**src/rtl/lsu_pkg.sv**
```systemverilog
// Shared load/store-unit types and helpers for the store forward queue.
//   sq_state_e  : per-entry store queue state (FREE/ALLOC/READY/CMT)
//   mem_size_e  : access size encoding (byte/half/word)
//   idx_width() : index width for a given queue depth
//   size_to_be(): 4-byte-lane byte-enable mask for an access
package lsu_pkg;

  typedef enum logic [1:0] {
    SQ_FREE  = 2'd0,
    SQ_ALLOC = 2'd1,
    SQ_READY = 2'd2,
    SQ_CMT   = 2'd3
  } sq_state_e;

  typedef enum logic [1:0] {
    MEM_B = 2'b00,
    MEM_H = 2'b01,
    MEM_W = 2'b10
  } mem_size_e;

  function automatic int unsigned idx_width(input int unsigned depth);
    return $clog2(depth);
  endfunction

  // Byte lanes touched within the aligned 4-byte word.
  function automatic logic [3:0] size_to_be(input logic [1:0] addr_lo,
                                            input logic [1:0] size);
    logic [3:0] m;
    case (size)
      MEM_B:   m = 4'b0001;
      MEM_H:   m = 4'b0011;
      default: m = 4'b1111;
    endcase
    return m << addr_lo;
  endfunction

endpackage

```
**src/rtl/sfq_fwd_port.sv**
```systemverilog
// One store-to-load forwarding check port.
// Scans the age window [head, marker) oldest to youngest so the youngest
// word-address match with overlapping bytes wins.
//   ld_vld_i/ld_addr_i/ld_size_i/ld_marker_i : load request and tail snapshot
//   head_i, state_i, addr_i, data_i, size_i  : queue state from the top
//   hit_o / stall_o / data_o                 : forward result
// Build option SFQ_UNKNOWN_ADDR_SPEC_EN: ALLOC entries (unknown address) are
// ignored instead of forcing a stall.
module sfq_fwd_port
  import lsu_pkg::*;
#(
  parameter int unsigned DEPTH = 8,
  parameter int unsigned XLEN  = 32,
  localparam int unsigned IDXW = idx_width(DEPTH)
) (
  input  logic            ld_vld_i,
  input  logic [XLEN-1:0] ld_addr_i,
  input  logic [1:0]      ld_size_i,
  input  logic [IDXW:0]   ld_marker_i,
  input  logic [IDXW:0]   head_i,
  input  sq_state_e       state_i [DEPTH],
  input  logic [XLEN-1:0] addr_i  [DEPTH],
  input  logic [XLEN-1:0] data_i  [DEPTH],
  input  logic [1:0]      size_i  [DEPTH],
  output logic            hit_o,
  output logic            stall_o,
  output logic [XLEN-1:0] data_o
);

  logic [IDXW:0]   win_len;
  logic [IDXW-1:0] idx;
  logic            found;
  logic            unknown;
  logic            covered;
  logic [3:0]      ld_be;
  logic [3:0]      st_be;
  logic [3:0]      sel_be;
  logic [1:0]      sel_lo;
  logic [XLEN-1:0] sel_data;
  logic [XLEN-1:0] lane_data;
  logic [XLEN-1:0] extracted;
  logic [XLEN-1:0] size_mask;

  always_comb begin
    win_len  = ld_marker_i - head_i;
    ld_be    = size_to_be(ld_addr_i[1:0], ld_size_i);
    found    = 1'b0;
    unknown  = 1'b0;
    sel_be   = '0;
    sel_lo   = '0;
    sel_data = '0;
    idx      = '0;
    st_be    = '0;
    for (int unsigned k = 0; k < DEPTH; k++) begin
      idx = head_i[IDXW-1:0] + IDXW'(k);
      if ((IDXW+1)'(k) < win_len) begin
        st_be = size_to_be(addr_i[idx][1:0], size_i[idx]);
        if (state_i[idx] == SQ_ALLOC) begin
`ifndef SFQ_UNKNOWN_ADDR_SPEC_EN
          unknown = 1'b1;
`endif
        end else if (state_i[idx] != SQ_FREE &&
                     addr_i[idx][XLEN-1:2] == ld_addr_i[XLEN-1:2] &&
                     (st_be & ld_be) != 4'b0000) begin
          found    = 1'b1;
          sel_be   = st_be;
          sel_lo   = addr_i[idx][1:0];
          sel_data = data_i[idx];
        end
      end
    end
  end

  always_comb begin
    lane_data = sel_data << {sel_lo, 3'b000};
    extracted = lane_data >> {ld_addr_i[1:0], 3'b000};
    case (ld_size_i)
      MEM_B:   size_mask = XLEN'(8'hFF);
      MEM_H:   size_mask = XLEN'(16'hFFFF);
      default: size_mask = '1;
    endcase
    covered = (sel_be & ld_be) == ld_be;
    hit_o   = ld_vld_i & found & covered & ~unknown;
    stall_o = ld_vld_i & (unknown | (found & ~covered));
    data_o  = hit_o ? (extracted & size_mask) : '0;
  end

endmodule

```
**src/rtl/store_forward_queue.sv**
```systemverilog
// Store data queue with in-order drain and multi-port store-to-load forwarding.
//   clk_i, rst_i (async, active-low)
//   disp_*      : allocate at tail; sdq_alloc_idx_o is tail incl. wrap bit
//   exec_*      : address/data arrival for an ALLOC entry
//   cmit_vld_i  : commit oldest uncommitted (READY) entry
//   flush_i     : drop all uncommitted entries, committed ones keep draining
//   issue_*     : valid/ready drain of committed head entry, lane-aligned
//   ld_*        : NUM_LD_PORTS combinational forwarding checks
// Build option SFQ_UNKNOWN_ADDR_SPEC_EN: loads bypass unknown-address stores.
module store_forward_queue
  import lsu_pkg::*;
#(
  parameter int unsigned DEPTH        = 8,
  parameter int unsigned XLEN         = 32,
  parameter int unsigned NUM_LD_PORTS = 2,
  localparam int unsigned IDXW        = idx_width(DEPTH)
) (
  input  logic                           clk_i,
  input  logic                           rst_i,
  input  logic                           disp_vld_i,
  input  logic [1:0]                     disp_size_i,
  output logic [IDXW:0]                  sdq_alloc_idx_o,
  output logic                           sdq_full_o,
  input  logic                           exec_vld_i,
  input  logic [IDXW-1:0]                exec_idx_i,
  input  logic [XLEN-1:0]                exec_addr_i,
  input  logic [XLEN-1:0]                exec_data_i,
  input  logic                           cmit_vld_i,
  input  logic                           flush_i,
  output logic                           issue_vld_o,
  input  logic                           issue_rdy_i,
  output logic [XLEN-1:0]                issue_addr_o,
  output logic [XLEN-1:0]                issue_data_o,
  output logic [XLEN/8-1:0]              issue_be_o,
  input  logic [NUM_LD_PORTS-1:0]        ld_vld_i,
  input  logic [NUM_LD_PORTS*XLEN-1:0]   ld_addr_i,
  input  logic [NUM_LD_PORTS*2-1:0]      ld_size_i,
  input  logic [NUM_LD_PORTS*(IDXW+1)-1:0] ld_sdq_marker_i,
  output logic [NUM_LD_PORTS-1:0]        ld_hit_o,
  output logic [NUM_LD_PORTS-1:0]        ld_stall_o,
  output logic [NUM_LD_PORTS*XLEN-1:0]   ld_data_o
);

  localparam int unsigned BW = XLEN / 8;

  sq_state_e       state_q [DEPTH];
  sq_state_e       state_d [DEPTH];
  logic [XLEN-1:0] addr_q  [DEPTH];
  logic [XLEN-1:0] data_q  [DEPTH];
  logic [1:0]      size_q  [DEPTH];
  logic [IDXW:0]   head_q, head_d, cptr_q, cptr_d, tail_q, tail_d;

  logic [IDXW-1:0] head_idx, cptr_idx, tail_idx;
  logic            full, issue_vld;
  logic            do_disp, do_exec, do_cmt, do_drain;
  logic [1:0]      head_lo;

  assign head_idx  = head_q[IDXW-1:0];
  assign cptr_idx  = cptr_q[IDXW-1:0];
  assign tail_idx  = tail_q[IDXW-1:0];
  assign full      = (tail_q - head_q) == (IDXW+1)'(DEPTH);
  assign issue_vld = state_q[head_idx] == SQ_CMT;
  assign do_disp   = disp_vld_i & ~full & ~flush_i;
  assign do_exec   = exec_vld_i & (state_q[exec_idx_i] == SQ_ALLOC);
  assign do_cmt    = cmit_vld_i & (state_q[cptr_idx] == SQ_READY);
  assign do_drain  = issue_vld & issue_rdy_i;

  always_comb begin
    state_d = state_q;
    head_d  = head_q;
    cptr_d  = cptr_q;
    tail_d  = tail_q;
    if (do_exec) state_d[exec_idx_i] = SQ_READY;
    if (do_cmt) begin
      state_d[cptr_idx] = SQ_CMT;
      cptr_d            = cptr_q + (IDXW+1)'(1);
    end
    if (do_drain) begin
      state_d[head_idx] = SQ_FREE;
      head_d            = head_q + (IDXW+1)'(1);
    end
    // Everything not committed (after this cycle's commit) is by construction
    // in [cptr_d, tail) or already FREE, so clearing non-CMT entries suffices.
    if (flush_i) begin
      for (int unsigned i = 0; i < DEPTH; i++) begin
        if (state_d[i] != SQ_CMT) state_d[i] = SQ_FREE;
      end
      tail_d = cptr_d;
    end else if (do_disp) begin
      state_d[tail_idx] = SQ_ALLOC;
      tail_d            = tail_q + (IDXW+1)'(1);
    end
  end

  always_ff @(posedge clk_i or negedge rst_i) begin
    if (!rst_i) begin
      head_q <= '0;
      cptr_q <= '0;
      tail_q <= '0;
      for (int unsigned i = 0; i < DEPTH; i++) begin
        state_q[i] <= SQ_FREE;
        addr_q[i]  <= '0;
        data_q[i]  <= '0;
        size_q[i]  <= '0;
      end
    end else begin
      head_q <= head_d;
      cptr_q <= cptr_d;
      tail_q <= tail_d;
      for (int unsigned i = 0; i < DEPTH; i++) state_q[i] <= state_d[i];
      if (do_disp) size_q[tail_idx] <= disp_size_i;
      if (do_exec) begin
        addr_q[exec_idx_i] <= exec_addr_i;
        data_q[exec_idx_i] <= exec_data_i;
      end
    end
  end

  cmt_only_ready: assert property (@(posedge clk_i) disable iff (!rst_i)
    cmit_vld_i |-> state_q[cptr_idx] == SQ_READY);

  assign sdq_alloc_idx_o = tail_q;
  assign sdq_full_o      = full;
  assign head_lo         = addr_q[head_idx][1:0];
  assign issue_vld_o     = issue_vld;
  assign issue_addr_o    = issue_vld ? {addr_q[head_idx][XLEN-1:2], 2'b00} : '0;
  assign issue_data_o    = issue_vld ? (data_q[head_idx] << {head_lo, 3'b000}) : '0;
  assign issue_be_o      = issue_vld ? BW'(size_to_be(head_lo, size_q[head_idx])) : '0;

  for (genvar p = 0; p < NUM_LD_PORTS; p++) begin : g_ld
    sfq_fwd_port #(
      .DEPTH (DEPTH),
      .XLEN  (XLEN)
    ) u_fwd (
      .ld_vld_i    (ld_vld_i[p]),
      .ld_addr_i   (ld_addr_i[p*XLEN +: XLEN]),
      .ld_size_i   (ld_size_i[p*2 +: 2]),
      .ld_marker_i (ld_sdq_marker_i[p*(IDXW+1) +: IDXW+1]),
      .head_i      (head_q),
      .state_i     (state_q),
      .addr_i      (addr_q),
      .data_i      (data_q),
      .size_i      (size_q),
      .hit_o       (ld_hit_o[p]),
      .stall_o     (ld_stall_o[p]),
      .data_o      (ld_data_o[p*XLEN +: XLEN])
    );
  end

endmodule

```
**config.mk**
```make
export PLATFORM = asap7
export DESIGN_NAME = store_forward_queue
export DESIGN_NICKNAME = d
export VERILOG_FILES = /design/src/rtl/lsu_pkg.sv /design/src/rtl/sfq_fwd_port.sv /design/src/rtl/store_forward_queue.sv
export SDC_FILE = /design/constraint.sdc
export NUM_CORES = 2
export LEC_CHECK = 0
export BUFFER_PORTS_ARGS = -buffer_cell BUFx2_ASAP7_75t_R
export CORE_UTILIZATION = 60
export CORNER = TC
export DETAILED_ROUTE_END_ITERATION = 6
export MAX_ROUTING_LAYER = M5
export PLACE_DENSITY = 0.8
export SLEW_MARGIN = 20
export SYNTH_ARGS = -nofsm -noshare
export SYNTH_HDL_FRONTEND = slang
export SYNTH_SLANG_ARGS = --single-unit
```
**constraint.sdc**
```tcl
# times in ps, capacitances in fF
create_clock -name clk_i -period 3200 [get_ports clk_i]
set_clock_uncertainty 10 [all_clocks]
set_input_delay 320 -clock clk_i [delete_from_list [all_inputs] [get_ports clk_i]]
set_output_delay 320 -clock clk_i [all_outputs]
set_load 0.5 [all_outputs]
```
==> flow_metrics.env <==
export IMPL_status="finished, violations left"
export IMPL_violations="design-rule violations"
export IMPL_synth_common_cells="AO21x1 (1144), OA21x2 (878), BUFx2 (820), NAND2x1 (799), OA211x2 (770)"
export IMPL_design_area_sq_um=1257
export IMPL_final_setup_tns_ps=0
export IMPL_viasPerCell=11.84
export IMPL_gr_total_overflow=0
export IMPL_syn_area_per_cell_sq_um=0.1142
export IMPL_hold_path_depth=1
export IMPL_grt_pass1_vias=99758
export IMPL_critPathKind="reg -> out"
export IMPL_p_clk_frac=0.125
export IMPL_synth_area_top_cells="DFFASRHQNx1 (17%), AO21x1 (8.2%), OA211x2 (7.3%)"
export IMPL_rsz0062_at_grt="false"
export IMPL_die_area_sq_um=2230
export IMPL_cp_top_family="simple AND/OR/NAND/NOR gates"
export IMPL_switchingPower_mw=0.8350
export IMPL_period_share=0.5663
export IMPL_seq_area_frac_synth=0.1718
export IMPL_cp_num_cells=20
export IMPL_ctsLongestPathBuffers=3
export IMPL_regArea_sq_um=210.8
export IMPL_setup_viol=0
export IMPL_switching_share=0.4829
export IMPL_antenna_left=0
export IMPL_vdd_drop_max_uv=764.2
export IMPL_drc=22
export IMPL_power_share_combinational=0.665
export IMPL_cts_tree="done"
export IMPL_area_growth_pct=2.457
export IMPL_worstPathMaxFanout=113
export IMPL_synth_seq_cells=556
export IMPL_synth_cell_types=56
export IMPL_core_area_sq_um=2036
export IMPL_placed_cell_area_sq_um=1225
export IMPL_diodes=0
export IMPL_r2r_slack_ps=2445
export IMPL_syn_area_sq_um=1227
export IMPL_drv_slew=0
export IMPL_cp_end_kind="primary output"
export IMPL_cap_violations=0
export IMPL_root_buffer="BUFx16f"
export IMPL_min_path_type="reg -> reg"
export IMPL_p_leak_nw=1153
export IMPL_slowest_stage="DFFASRHQNx1"
export IMPL_ys_warn_count=1
export IMPL_hp_start="cptr_q[3]$_DFF_PN0_"
export IMPL_drive_gt1_frac=0.3519
export IMPL_cts_hold_buf=0
export IMPL_worstPathArrival_ps=1482
export IMPL_holdPathEnd="cptr_q[3]$_DFF_PN0_"
export IMPL_synth_cells=10743
export IMPL_synth_flop_cell="DFFASRHQNx1"
export IMPL_fillers=11078
export IMPL_critPathRequiredTime_ps=2870
export IMPL_clock_fmax_mhz=551.8
export IMPL_routabilityCongestion=1.025
export IMPL_pin_count=296
export IMPL_synth_top_area_cell="DFFASRHQNx1"
export IMPL_die_w_um=47.22
export IMPL_grt_util_all_layers=0.3963
export IMPL_maxSlewHeadroom=0.01709
export IMPL_place_hpwl_um=46380
export IMPL_via_count=133411
export IMPL_cts_resized_gates=0
export IMPL_drt_pre_antenna_iters=7
export IMPL_start_util=0.6028
export IMPL_grt_max_degree=259
export IMPL_tightestPinTransition_ps=314.5
export IMPL_portBuffers=293
export IMPL_placementRows=167
export IMPL_route_final_wire_length_um=60760
export IMPL_multi_input_area_sq_um=916.0
export IMPL_chipHeight_um=47.22
export IMPL_seqPwrFrac=0.209
export IMPL_post_synth_top_count_cell="AO21x1"
export IMPL_internal_power_mw=0.8931
export IMPL_clkTransAtPathRegs_ps=17
export IMPL_drt_iter0_drc=6956
export IMPL_grt_pass1_wl_um=77690
export IMPL_cts_max_level=2
export IMPL_synthArstFlopShare=1.000
export IMPL_cts_buffers=37
export IMPL_insertion_delay_ps=101
export IMPL_clock_sinks=556
export IMPL_r2r_start="head_q[0]$_DFFE_PN0P_"
export IMPL_crit_chain="BUFx6f, INVx11, BUFx24, BUFx24, BUFx10, BUFx24, OA211x2, OR3x1, AO33x2, OR5x1, OR5x1, OR5x1, NOR2x2, OR2x6, AOI221x1, OA211x2, OR2x2, AO221x1, OA211x2, BUFx2"
export IMPL_hold_viol_final=0
export IMPL_cp_start_kind="register"
export IMPL_synth_top_cell_area_share=0.1718
export IMPL_critPathMaxStageDelay_ps=136
export IMPL_wire_per_inst_um=5.390
export IMPL_min_period_ps=1812
export IMPL_worstRegToRegCells=13
export IMPL_power_density_nw_per_um2=1375
export IMPL_r2r_end="state_q[13]$_DFF_PN0_"
export IMPL_final_nets=10984
export IMPL_post_cts_setup_buffers=0
export IMPL_crit_buf_inv=7
==> per-layer routing <==
metal	GRT usage	wire length [um]	up-vias	share of wire
M1	-	-	39435	-
M2	0.5982	14660	67575	0.24
M3	0.4956	22700	21370	0.37
M4	0.3455	19070	5031	0.31
M5	0.09136	4327	0	0.071
M6	-	0	0	0
M7	-	0	-	0
==> cell type report <==
type                    instances  area share
repair buffers                450     0.03709
flip-flops and latches        556      0.1676
well taps                     418    0.009695
clock buffers                  48     0.01350
tie cells                     558     0.01941
inverters                     585     0.02060
multi-input cells            8638      0.7286
clock inverters                19    0.003444
==> power by group through the flow <==
stage / Combinational, mW / Sequential, mW / Clock [mW]
after floorplan: 0.861 / 0.350 / 0
after global placement: 1.07 / 0.363 / 0
final: 1.15 / 0.362 / 0.216
after detailed placement: 1.08 / 0.364 / 0
after CTS: 1.08 / 0.361 / 0.214
after global routing: 1.14 / 0.366 / 0.221
==> logic make-up after synthesis <==
group	count (synthesis)	synth area share
AO/OA/AOI/OAI	4229	0.4000
XOR/XNOR	191	0.02496
adder cells (fa/ha/maj)	4	0.0006654
buffers and inverters	1547	0.08164
flip-flops	556	0.1718
other	2	0.00007129
AND/OR/NAND/NOR	4214	0.3209
==> worst register-to-register path, stage delays in order, from the launching register on <==
cell	delay [ps]
DFFASRHQNx1	136
BUFx6f	62
INVx11	61
BUFx24	53
AND2x2	97
AO22x1	52
AO221x1	57
AND2x2	55
AND3x1	46
AND3x1	28
OR3x1	30
INVx1	10
AO21x1	16
AND2x2	21
==> per-stage QoR <==
stage	cells	total power, mW	utilization	hold slack (ps)	setup WS [ps]
2_1_floorplan	11299	1.211	-	58.98	1817
3_3_place_gp	11176	1.434	0.6014	60.03	1633
3_5_place_dp	11178	1.446	0.6018	60.53	1606
4_1_cts	11245	1.659	0.6123	60.24	1533
5_1_grt	11272	1.730	0.6176	60.31	1429
6_report	11272	1.729	0.6176	59.89	1388
==> cells in the final DEF, fill, tap and decap left out, types with 21 or more instances in the layout <==
| cell type | n |
|---|---|
| AND2x2 | 736 |
| AND3x1 | 589 |
| AND4x1 | 195 |
| AND5x1 | 76 |
| AO211x2 | 89 |
| AO21x1 | 1144 |
| AO221x1 | 180 |
| AO22x1 | 75 |
| AO32x1 | 63 |
| AO33x2 | 66 |
| AOI211x1 | 99 |
| AOI21x1 | 193 |
| AOI221x1 | 58 |
| AOI22x1 | 137 |
| BUFx2 | 298 |
| BUFx24 | 55 |
| BUFx3 | 95 |
| BUFx6f | 28 |
| DFFASRHQNx1 | 556 |
| INVx1 | 577 |
| NAND2x1 | 799 |
| NAND3x1 | 68 |
| NOR2x1 | 347 |
| NOR3x1 | 124 |
| OA211x2 | 770 |
| OA21x2 | 878 |
| OA22x2 | 43 |
| OA31x2 | 34 |
| OA33x2 | 35 |
| OAI21x1 | 298 |
| OAI22x1 | 21 |
| OR2x2 | 395 |
| OR3x1 | 620 |
| OR4x1 | 162 |
| OR5x1 | 91 |
| TIEHIx1 | 556 |
| XNOR2x2 | 183 |
==> sequential cells by signal (all words and copies together), names as in the netlist <==
register	cells
addr_q	256
data_q	256
size_q	16
state_q	16
cptr_q	4
head_q	4
sdq_alloc_idx_o	4
==> how the worst max path moves through the flow <==
| stage | startpoint | end | slack [ps] |
|---|---|---|---|
| 2_1_floorplan | head_q[1]$_DFFE_PN0P_ | ld_data_o[14] | 1817 |
| 3_3_place_gp | head_q[0]$_DFFE_PN0P_ | ld_data_o[0] | 1633 |
| 3_5_place_dp | head_q[0]$_DFFE_PN0P_ | ld_data_o[5] | 1606 |
| 4_1_cts | head_q[0]$_DFFE_PN0P_ | ld_data_o[5] | 1533 |
| 5_1_grt | head_q[0]$_DFFE_PN0P_ | ld_data_o[5] | 1429 |
| 6_report | head_q[0]$_DFFE_PN0P_ | ld_data_o[5] | 1388 |
No activity file was read; power rests on OpenSTA's default activity.
